==> config.mk <==
export PLATFORM = ihp-sg13g2
export DESIGN_NAME = offchip_rx_deframer
export DESIGN_NICKNAME = d
export VERILOG_FILES = /design/src/rtl/offchip_rx_deframer.sv
export SDC_FILE = /design/constraint.sdc
export NUM_CORES = 1
export LEC_CHECK = 0
export BUFFER_PORTS_ARGS = -buffer_cell sg13g2_buf_4
export CORE_MARGIN = 22
export CORE_UTILIZATION = 52
export DETAILED_ROUTE_END_ITERATION = 6
export PLACE_DENSITY = 0.72
export SYNTH_ARGS = -nofsm -noshare
export SYNTH_HDL_FRONTEND = slang
export SYNTH_SLANG_ARGS = --single-unit
==> constraint.sdc <==
create_clock -name clk -period 2.8 [get_ports clk]
set_clock_uncertainty 0.15 [all_clocks]
set_input_delay 0.14 -clock clk [delete_from_list [all_inputs] [get_ports clk]]
set_output_delay 0.14 -clock clk [all_outputs]
set_load 0.01 [all_outputs]
==> src/rtl/offchip_rx_deframer.sv <==
// Receive deframer: parses SOF/LEN/payload/CSUM frames from the link stage and
// releases payload to the core only once the checksum verifies. Define
// OFFCHIP_RX_STATS_EN to enable the committed/discarded frame counters.
module offchip_rx_deframer #(
  parameter int         DEPTH    = 16,
  parameter int         MAX_LEN  = 8,
  parameter logic [7:0] SOF_BYTE = 8'hA5
) (
  input  logic        clk,
  input  logic        rst,
  input  logic [7:0]  in_data,
  input  logic        in_valid,
  output logic        in_ready,
  output logic [7:0]  out_data,
  output logic        out_last,
  output logic        out_valid,
  input  logic        out_ready,
  output logic        frame_err,
  output logic [1:0]  err_code,
  output logic [15:0] frame_ok_cnt,
  output logic [15:0] err_cnt
);

  localparam int          AW       = $clog2(DEPTH);
  localparam logic [AW:0] DepthPtr = (AW+1)'(DEPTH);
  localparam logic [AW:0] PtrOne   = (AW+1)'(1);
  localparam logic [7:0]  MaxLen8  = 8'(MAX_LEN);

  typedef enum logic [1:0] {
    HUNT,
    LEN,
    PAY,
    CSUM
  } state_t;

  state_t      r_state;
  state_t      w_nextState;

  logic [AW:0] r_wptr;
  logic [AW:0] r_cptr;
  logic [AW:0] r_rptr;
  logic [AW:0] w_used;
  logic        w_full;
  logic [8:0]  r_mem [DEPTH];
  logic [8:0]  w_rdEntry;
  logic [7:0]  r_rem;
  logic [7:0]  r_csum;
  logic        r_frameErr;
  logic [1:0]  r_errCode;

  logic        w_accept;
  logic        w_pop;
  logic        w_write;
  logic        w_loadLen;
  logic        w_commit;
  logic        w_rollback;
  logic        w_lenErr;

  assign w_used   = r_wptr - r_rptr;
  assign w_full   = (w_used == DepthPtr);
  // Only payload bytes occupy the FIFO, so only PAY can stall the link.
  assign in_ready = (r_state != PAY) || !w_full;
  assign w_accept = in_valid && in_ready;

  assign out_valid = (r_cptr != r_rptr);
  assign w_pop     = out_valid && out_ready;
  assign w_rdEntry = r_mem[r_rptr[AW-1:0]];
  assign out_data  = w_rdEntry[7:0];
  assign out_last  = w_rdEntry[8];

  assign frame_err = r_frameErr;
  assign err_code  = r_errCode;

  always_ff @(posedge clk) begin
    if (rst) begin
      r_state <= HUNT;
    end else begin
      r_state <= w_nextState;
    end
  end

  always_comb begin
    w_nextState = r_state;
    w_write     = 1'b0;
    w_loadLen   = 1'b0;
    w_commit    = 1'b0;
    w_rollback  = 1'b0;
    w_lenErr    = 1'b0;
    case (r_state)
      HUNT: begin
        if (w_accept && (in_data == SOF_BYTE)) begin
          w_nextState = LEN;
        end
      end
      LEN: begin
        if (w_accept) begin
          if ((in_data != 8'd0) && (in_data <= MaxLen8)) begin
            w_loadLen   = 1'b1;
            w_nextState = PAY;
          end else begin
            w_lenErr    = 1'b1;
            w_nextState = HUNT;
          end
        end
      end
      PAY: begin
        if (w_accept) begin
          w_write = 1'b1;
          if (r_rem == 8'd1) begin
            w_nextState = CSUM;
          end
        end
      end
      CSUM: begin
        if (w_accept) begin
          if (in_data == r_csum) begin
            w_commit = 1'b1;
          end else begin
            w_rollback = 1'b1;
          end
          w_nextState = HUNT;
        end
      end
      default: w_nextState = HUNT;
    endcase
  end

  // Payload storage is deliberately not reset; pointers alone define validity.
  always_ff @(posedge clk) begin
    if (w_write) begin
      r_mem[r_wptr[AW-1:0]] <= {(r_rem == 8'd1), in_data};
    end
  end

  always_ff @(posedge clk) begin
    if (rst) begin
      r_wptr     <= '0;
      r_cptr     <= '0;
      r_rptr     <= '0;
      r_rem      <= 8'd0;
      r_csum     <= 8'd0;
      r_frameErr <= 1'b0;
      r_errCode  <= 2'd0;
    end else begin
      r_frameErr <= w_lenErr || w_rollback;
      if (w_lenErr) begin
        r_errCode <= 2'd1;
      end else if (w_rollback) begin
        r_errCode <= 2'd2;
      end
      if (w_loadLen) begin
        r_rem  <= in_data;
        r_csum <= 8'd0;
      end
      if (w_write) begin
        r_wptr <= r_wptr + PtrOne;
        r_rem  <= r_rem - 8'd1;
        r_csum <= r_csum ^ in_data;
      end
      if (w_commit) begin
        r_cptr <= r_wptr;
      end
      if (w_rollback) begin
        r_wptr <= r_cptr;
      end
      // The read side runs independently of commit/rollback on the write side.
      if (w_pop) begin
        r_rptr <= r_rptr + PtrOne;
      end
    end
  end

`ifdef OFFCHIP_RX_STATS_EN
  logic [15:0] r_okCnt;
  logic [15:0] r_errCnt;

  always_ff @(posedge clk) begin
    if (rst) begin
      r_okCnt  <= 16'd0;
      r_errCnt <= 16'd0;
    end else begin
      if (w_commit && (r_okCnt != 16'hFFFF)) begin
        r_okCnt <= r_okCnt + 16'd1;
      end
      if ((w_lenErr || w_rollback) && (r_errCnt != 16'hFFFF)) begin
        r_errCnt <= r_errCnt + 16'd1;
      end
    end
  end

  assign frame_ok_cnt = r_okCnt;
  assign err_cnt      = r_errCnt;
`else
  assign frame_ok_cnt = 16'd0;
  assign err_cnt      = 16'd0;
`endif

endmodule

==> results of run 1 <==
-- cells in the final DEF (no fill, tap or decap), types with 7 or more instances in the layout --
cell type,instances
a21oi_1,20
buf_1,63
buf_16,16
buf_4,26
buf_8,33
dfrbpq_1,184
dlygate4sd3_1,12
inv_1,17
mux2_1,147
mux4_1,45
nand2_1,34
nand2b_1,9
nand3_1,11
nor2_1,19
nor2b_1,7
nor3_1,16
o21ai_1,26
tiehi,184
tielo,32
xnor2_1,17
xor2_1,12
-- final cells by class --
| type | count | area [um2] | area share |
|---|---|---|---|
| sequential | 184 | 9014 | 0.4603 |
| multi-input combinational | 394 | 6374 | 0.3255 |
| tie | 216 | 1568 | 0.08005 |
| clock buffer | 49 | 1504 | 0.07681 |
| timing repair buffer | 101 | 1031 | 0.05263 |
| inverter | 9 | 48.99 | 0.002502 |
| clock inverter | 8 | 43.55 | 0.002224 |
-- cells by family after synthesis --
group,after synthesis
AND/OR/NAND/NOR,124
other,2
multiplexers,192
XOR/XNOR,29
flip-flops,184
buffers and inverters,104
AO/OA/AOI/OAI,49
-- registers in the layout, indices dropped and copies added, names as in the netlist, named ones only --
signal	cells
r_csum	8
r_wptr	5
r_mem	144
r_rptr	5
r_rem	8
err_code	2
r_cptr	5
r_state	2
frame_err	1
-- worst max-delay path: cells and delay by family (launching register included) --
kind | cells | cell delay [ns]
buffers and inverters | 3 | 0.57
xor gates and xnor gates | 1 | 0.12
AOI/OAI and AO/OA | 2 | 0.41
and+or+nand+nor | 2 | 0.26
DFF | 1 | 0.26
muxes | 1 | 0.19
-- layer usage --
layer   up-vias  global-route usage  wire (um)
Metal1     2916                   -          -
Metal2     2587              0.1924      14810
Metal3       56              0.1250      12320
Metal4        0           0.0005459        336
Metal5        -                   0          0
-- synthesized netlist by cell type (3+ instances only) --
| master | number | share of area |
|---|---|---|
| dfrbpq_1 | 184 | 0.55 |
| mux2_1 | 147 | 0.16 |
| buf_1 | 62 | 0.027 |
| mux4_1 | 45 | 0.10 |
| nand2_1 | 34 | 0.015 |
| o21ai_1 | 26 | 0.014 |
| a21oi_1 | 20 | 0.011 |
| nor2_1 | 19 | 0.0084 |
| xnor2_1 | 17 | 0.015 |
| nor3_1 | 16 | 0.0088 |
| buf_4 | 13 | 0.011 |
| buf_8 | 12 | 0.017 |
| xor2_1 | 12 | 0.011 |
| nand3_1 | 11 | 0.0061 |
| inv_1 | 9 | 0.0030 |
| nand2b_1 | 9 | 0.0050 |
| buf_2 | 7 | 0.0039 |
| nor2b_1 | 7 | 0.0039 |
| and2_1 | 5 | 0.0028 |
| nor4_1 | 5 | 0.0033 |
| nand2_2 | 4 | 0.0026 |
| nor3_2 | 3 | 0.0030 |
-- worst paths after layout --
path	from	end	slack (ns)	cells after the start
worst min register to register	r_rem[5]$_SDFFE_PP0P_	r_rem[5]$_SDFFE_PP0P_	0.14	2
worst max-delay path	r_wptr[3]$_SDFFE_PP0P_	r_rem[1]$_SDFFE_PP0P_	0.71	9
worst min-delay path	r_rem[5]$_SDFFE_PP0P_	r_rem[5]$_SDFFE_PP0P_	0.14	2
worst max register to register	r_wptr[3]$_SDFFE_PP0P_	r_rem[1]$_SDFFE_PP0P_	0.71	9
-- report_power, final --
group | switching, mW | internal, mW | total, mW
clock network | 0.826 | 1.70 | 2.53
registers | 0.0000480 | 3.56 | 3.56
logic | 0.0800 | 0.0247 | 0.105
total | 0.906 | 5.29 | 6.19
-- what timing repair did --
action                                  in CTS  in global routing
endpoints found under the setup margin       0                  0
hold buffers                                12                  0
hold endpoints to repair                    46                  0
==> results.yml, run 1 <==
status:
  outcome: "complete, but fails checks"
  violations: "max-fanout violations"
place:
  gp_congestion: 0.5075
  port_buffers: 25
  dp_cells: 892
  dp_hpwl_um: 21050
  place_ws_ns: 0.7674
  dpl_cell_area_um2: 17840
timing:
  hold_violations: 0
  fmaxAchievable_mhz: 477.5
  fin_crit_sh: 0.7480
  rsz0062_at_grt: "false"
  drv_slew: 0
  slew_headroom: 0.7982
  tightest_slew_ns: 0.5059
  fin_crit_ns: 2.094
  fanout_violations: 1
  hold_ws_ns: 0.1432
  setup_slack_ns: 0.7056
  fin_tns_setup_ns: 0
  setup_viol: 0
synth:
  synth_comb_area_leader: "multiplexers"
  ys_types: 35
  synth_compound_area_frac: 0.02785
  synthSimpleGateAreaFrac: 0.06748
  syn_area_um2: 16480
  yosys_warnings: 1
  syn_inst: 684
  synth.area.mux_share: 0.2659
  ys_seq_area_frac: 0.5469
  avgSynthCellArea_um2: 24.10
  synthXorXnorAreaFrac: 0.02554
  synth-seq-cells: 184
  postSynth.topFlopCell: "dfrbpq_1"
worst_setup_path:
  crit_chain: "xor2_1 -> nor4_2 -> a21o_1 -> buf_1 -> buf_1 -> buf_1 -> mux2_1 -> a221oi_1 -> nor2_1"
  crit_type: "flip-flop to flip-flop"
  critical_path.max_stage_delay_ns: 0.26
  required_ns: 2.90
  critical-path-slowest-cell: "dfrbpq_1"
  critPathCaptureType: "flip-flop"
  cp.arrival_ns: 2.19
  path_max_fanout: 8
  cp-start-kind: "flip-flop"
  crit_top_cell: "buf_1"
floorplanning:
  coreArea_um2: 30880
  nWellTaps: 0
  row_count: 46
  io_pins: 58
  die_area_um2: 49300
  die_x_um: 222.0
  start_util: 0.5337
  dieHeight_um: 222.0
clocking:
  insertion_delay_ns: 0.37
  cts_sinks: 184
  clock_path_buffers: 3
  htree_levels: 5
  numCtsBuffers: 49
  cts_tree: "built"
  cts_setup_buffers: 0
  clk_pin_slew_ns: 0.03
  post_cts_resized: 0
  root_buffer: "buf_8"
power_and_ir_drop:
  ir_worst_vdd_mv: 7.471
  leakage_nw: 839.8
  pwr_density_cell_nw_per_um2: 316.3
  total_power_mw: 6.193
cells_and_area:
  nNetsFinal: 967
  nFillCells: 1419
  fin_cells: 961
  fin_area_um2: 19580
  area.growth.synth_to_final_pct: 18.81
  layout-drive-gt1-share: 0.08845
  post-route-util: 0.6341
  insertedDiodeCount: 0
routing:
  route.detailed.drc: 0
  wl_um: 27470
  drt-initial-drc-count: 218
  detail_route.wl_per_cell_um: 28.58
  viasPerCell: 5.785
  antenna_left: 0
  drt_pass1_iterations: 5
  via_count: 5559
global_routing:
  grt_overflow: 0
  grt_use_total: 0.07760
  grt_pass1_wl_um: 43700
  grt_max_degree: 17
  grt_pass1_vias: 6234
  antenna_found_initial: 0
flow_run:
  max-cap-violations: 0
hold_path:
  hp-class: "flip-flop to flip-flop"
Note: power is estimated with default switching activity, not from simulation.
==> run 2, diff against run 1 <==
==> constraint.sdc (replaced) <==
create_clock -name clk -period 2.1 [get_ports clk]
set_clock_uncertainty 0.15 [all_clocks]
set_input_delay 0.105 -clock clk [delete_from_list [all_inputs] [get_ports clk]]
set_output_delay 0.105 -clock clk [all_outputs]
set_load 0.01 [all_outputs]
==> results.yml, run 2 (synthesized netlist as in run 1, its figures left out) <==
status:
  outcome: "complete, but fails checks"
  violations: "max-fanout violations"
global_routing:
  grt_use_total: 0.07915
  grt_pass1_vias: 6268
  grt_overflow: 0
  grt_pass1_wl_um: 44390
  antenna_found_initial: 0
  grt_max_degree: 17
routing:
  wl_metal4_um: 474
  drt-initial-drc-count: 217
  antenna_left: 0
  via_count: 5594
  maxUsedRoutingLayer: "Metal4"
  detail_route.wl_per_cell_um: 28.97
  wl_metal2_um: 15510
  wl_metal3_um: 12150
  viasPerCell: 5.761
  wl_um: 28130
  drt_pass1_iterations: 4
  route.detailed.drc: 0
clocking:
  htree_levels: 5
  cts_tree: "built"
  clock_path_buffers: 3
  cts_sinks: 184
  insertion_delay_ns: 0.37
  cts_setup_buffers: 0
  post_cts_resized: 0
  root_buffer: "buf_8"
  clk_pin_slew_ns: 0.03
  numCtsBuffers: 49
cells_and_area:
  fin_cells: 971
  post-route-util: 0.6382
  layout-drive-gt1-share: 0.1030
  nNetsFinal: 977
  fin_area_um2: 19710
  largest_reg_flops: 144
  final_cell_mix: "dfrbpq_1, tiehi, mux2_1"
  insertedDiodeCount: 0
  area.growth.synth_to_final_pct: 19.58
place:
  gp_congestion: 0.5105
  dp_hpwl_um: 21510
  place_ws_ns: 0.2058
  dp_cells: 899
  port_buffers: 25
  dpl_cell_area_um2: 17920
worst_setup_path:
  required_ns: 1.85
  cp-start-kind: "flip-flop"
  critPathCaptureType: "output port"
  path_max_fanout: 6
  cp_top_family: "multiplexers"
  cp_num_buf_inv: 2
  crit_type: "flip-flop to output port"
  crit_top_cell: "mux4_1"
  critical-path-slowest-cell: "mux4_1"
  cp.arrival_ns: 1.69
  critical_path.max_stage_delay_ns: 0.36
  crit_chain: "buf_1 -> mux4_1 -> mux4_1 -> buf_4"
floorplanning:
  die_area_um2: 49300
  start_util: 0.5337
  dieHeight_um: 222.0
  nWellTaps: 0
  row_count: 46
  io_pins: 58
  coreArea_um2: 30880
  die_x_um: 222.0
power_and_ir_drop:
  ir_worst_vdd_mv: 4.517
  leakage_nw: 831.7
  total_power_mw: 8.256
  pwr_density_cell_nw_per_um2: 418.9
hold_path:
  hp-class: "primary input to flip-flop"
timing:
  fin_crit_sh: 0.9255
  hold_violations: 0
  slew_headroom: 0.8664
  setup_slack_ns: 0.1565
  drv_slew: 0
  rsz0062_at_grt: "false"
  setup_viol: 0
  fin_tns_setup_ns: 0
  fin_crit_ns: 1.943
  hold_ws_ns: 0.1216
  tightest_slew_ns: 0.3349
  fmaxAchievable_mhz: 514.5
  fanout_violations: 1
flow_run:
  max-cap-violations: 0
-- run 2: metal layers --
metal | vias to the layer above | GRT usage
Metal1 | 2940 | -
Metal2 | 2570 | 0.2013
Metal3 | 84 | 0.1236
Metal4 | 0 | 0.0005459
Metal5 | - | 0
-- run 2: final cells by class --
cell class / count / area (um2)
multi-input cells: 394 / 6374
clock buffers: 49 / 1504
repair buffers: 111 / 1158
inverters: 9 / 48.99
clock inverters: 8 / 43.55
flip-flops and latches: 184 / 9014
fillers: 1421 / 11170
tie cells: 216 / 1568
-- run 2: report_power, final --
| group | internal [mW] | switching, mW |
|---|---|---|
| Combinational | 0.0343 | 0.109 |
| Clock | 2.27 | 1.10 |
| Sequential | 4.75 | 0.0000619 |
-- run 2: repair_timing --
item / 4_1_cts / 5_1_grt
endpoints found under the setup margin: 0 / 0
hold endpoints to repair: 69 / 0
hold buffers: 15 / 0
-- run 2: worst paths after layout --
check,startpoint,to,slack [ns],cells after the start
worst max-delay path,flip-flop,out_data[2],0.16,4
worst min-delay path,rst,err_code[0]$_SDFFE_PP0P_,0.12,3
worst max register to register,r_wptr[2]$_SDFFE_PP0P_,r_rem[4]$_SDFFE_PP0P_,0.18,9
worst min register to register,r_rem[5]$_SDFFE_PP0P_,r_rem[5]$_SDFFE_PP0P_,0.14,2
-- run 2: worst min-delay path: cells and delay by family --
| family | cells | cell delay [ns] |
|---|---|---|
| buffers and inverters | 2 | 0.46 |
| AND/OR/NAND/NOR | 1 | 0.04 |
==> run 3, diff against run 2 <==
--- a/config.mk
+++ b/config.mk
@@ -5,7 +5,7 @@
 export SDC_FILE = /design/constraint.sdc
 export NUM_CORES = 1
 export LEC_CHECK = 0
-export BUFFER_PORTS_ARGS = -buffer_cell sg13g2_buf_4
+export BUFFER_PORTS_ARGS = -buffer_cell sg13g2_buf_2
 export CORE_MARGIN = 22
 export CORE_UTILIZATION = 52
 export DETAILED_ROUTE_END_ITERATION = 6
==> results.yml, run 3 (synthesized netlist as in run 1, its figures left out) <==
status:
  outcome: "complete, but fails checks"
  violations: "max-fanout violations"
timing:
  drv_slew: 0
  rsz0062_at_grt: "false"
  setup_viol: 0
  fin_crit_ns: 1.941
  slew_headroom: 0.8345
  tightest_slew_ns: 0.4149
  fin_crit_sh: 0.9243
  fmaxAchievable_mhz: 515.2
  fin_tns_setup_ns: 0
  hold_violations: 0
  fanout_violations: 1
worst_setup_path:
  crit_type: "flip-flop to flip-flop"
  required_ns: 2.20
  cp.arrival_ns: 2.04
  critPathCaptureType: "flip-flop"
  path_max_fanout: 8
  cp-start-kind: "flip-flop"
global_routing:
  grt_overflow: 0
  grt_pass1_vias: 6198
  grt_max_degree: 17
  antenna_found_initial: 0
  grt_pass1_wl_um: 44060
  grt_use_total: 0.07855
cells_and_area:
  nNetsFinal: 974
  area.growth.synth_to_final_pct: 18.90
  insertedDiodeCount: 0
  layout-drive-gt1-share: 0.1064
  final_cell_mix: "dfrbpq_1, tiehi, mux2_1"
  nFillCells: 1421
  largest_reg_flops: 144
clocking:
  numCtsBuffers: 49
  root_buffer: "buf_8"
  htree_levels: 5
  clock_path_buffers: 3
  clk_pin_slew_ns: 0.03
  cts_hold_buf: 13
  cts_setup_buffers: 0
  insertion_delay_ns: 0.37
  cts_sinks: 184
  cts_tree: "built"
  post_cts_resized: 0
floorplanning:
  dieHeight_um: 222.0
  die_area_um2: 49300
  io_pins: 58
  die_x_um: 222.0
  start_util: 0.5337
  coreArea_um2: 30880
  nWellTaps: 0
  row_count: 46
power_and_ir_drop:
  total_power_mw: 8.248
  leakage_nw: 835.6
  pwr_density_cell_nw_per_um2: 420.9
  ir_worst_vdd_mv: 9.567
hold_path:
  hp-class: "flip-flop to flip-flop"
routing:
  wl_um: 28120
  detail_route.wl_per_cell_um: 29.05
  via_count: 5566
  viasPerCell: 5.750
  drt_pass1_iterations: 4
  drt-initial-drc-count: 205
  route.detailed.drc: 0
  antenna_left: 0
place:
  port_buffers: 25
  dp_hpwl_um: 21210
  gp_congestion: 0.5093
flow_run:
  max-cap-violations: 0
## run 3: worst max-delay path, stage by stage, from the launching register on
cell	delay, ns
dfrbpq_1	0.27
xor2_1	0.11
nor4_2	0.17
a21o_1	0.25
buf_1	0.20
buf_1	0.19
buf_1	0.15
nor2_2	0.08
buf_1	0.13
nand2_1	0.06
o21ai_1	0.07
## run 3: final timing paths
| path | from | end | slack, ns | cells after the start |
|---|---|---|---|---|
| setup / recovery | r_wptr[3]$_SDFFE_PP0P_ | r_csum[2]$_SDFFE_PP0P_ | 0.16 | 10 |
| hold / removal | r_rem[5]$_SDFFE_PP0P_ | r_rem[5]$_SDFFE_PP0P_ | 0.14 | 2 |
| setup reg to reg | r_wptr[3]$_SDFFE_PP0P_ | r_csum[2]$_SDFFE_PP0P_ | 0.16 | 10 |
| hold reg to reg | r_rem[5]$_SDFFE_PP0P_ | r_rem[5]$_SDFFE_PP0P_ | 0.14 | 2 |
## run 3: layout make-up
cell class / count / area (um2) / share of cell area
flip-flops and latches: 184 / 9014 / 0.4600
multi-input cells: 394 / 6374 / 0.3252
tie cells: 216 / 1568 / 0.07999
clock buffers: 49 / 1504 / 0.07675
repair buffers: 108 / 1045 / 0.05333
inverters: 9 / 48.99 / 0.002500
clock inverters: 8 / 43.55 / 0.002222
## run 3: routing by layer
layer	share of wire	vias to the layer above	wire length, um	GRT usage
Metal1	-	2937	-	-
Metal2	0.55	2557	15570	0.1979
Metal3	0.43	72	12170	0.1238
Metal4	0.014	0	388	0.0009098
Metal5	0	-	0	0
## run 3: power breakdown
part | switching (mW) | internal (mW) | total (mW)
Sequential | 0.0000622 | 4.75 | 4.75
Clock | 1.09 | 2.27 | 3.37
Combinational | 0.107 | 0.0295 | 0.137
Total | 1.20 | 7.05 | 8.25
## run 3: through the flow
step                      std cells  hold slack [ns]  worst slack (ns)  utilization  instance area (um2)
after floorplan                 898           0.1159            0.6740            -                18040
after global placement          898           0.1361            0.2853       0.5776                17840
after detailed placement        898           0.1322            0.2001       0.5776                17840
after CTS                       968           0.1413            0.1965       0.6346                19600
after global routing            968           0.1656           0.04384       0.6346                19600
final                           968           0.1389            0.1589       0.6346                19600
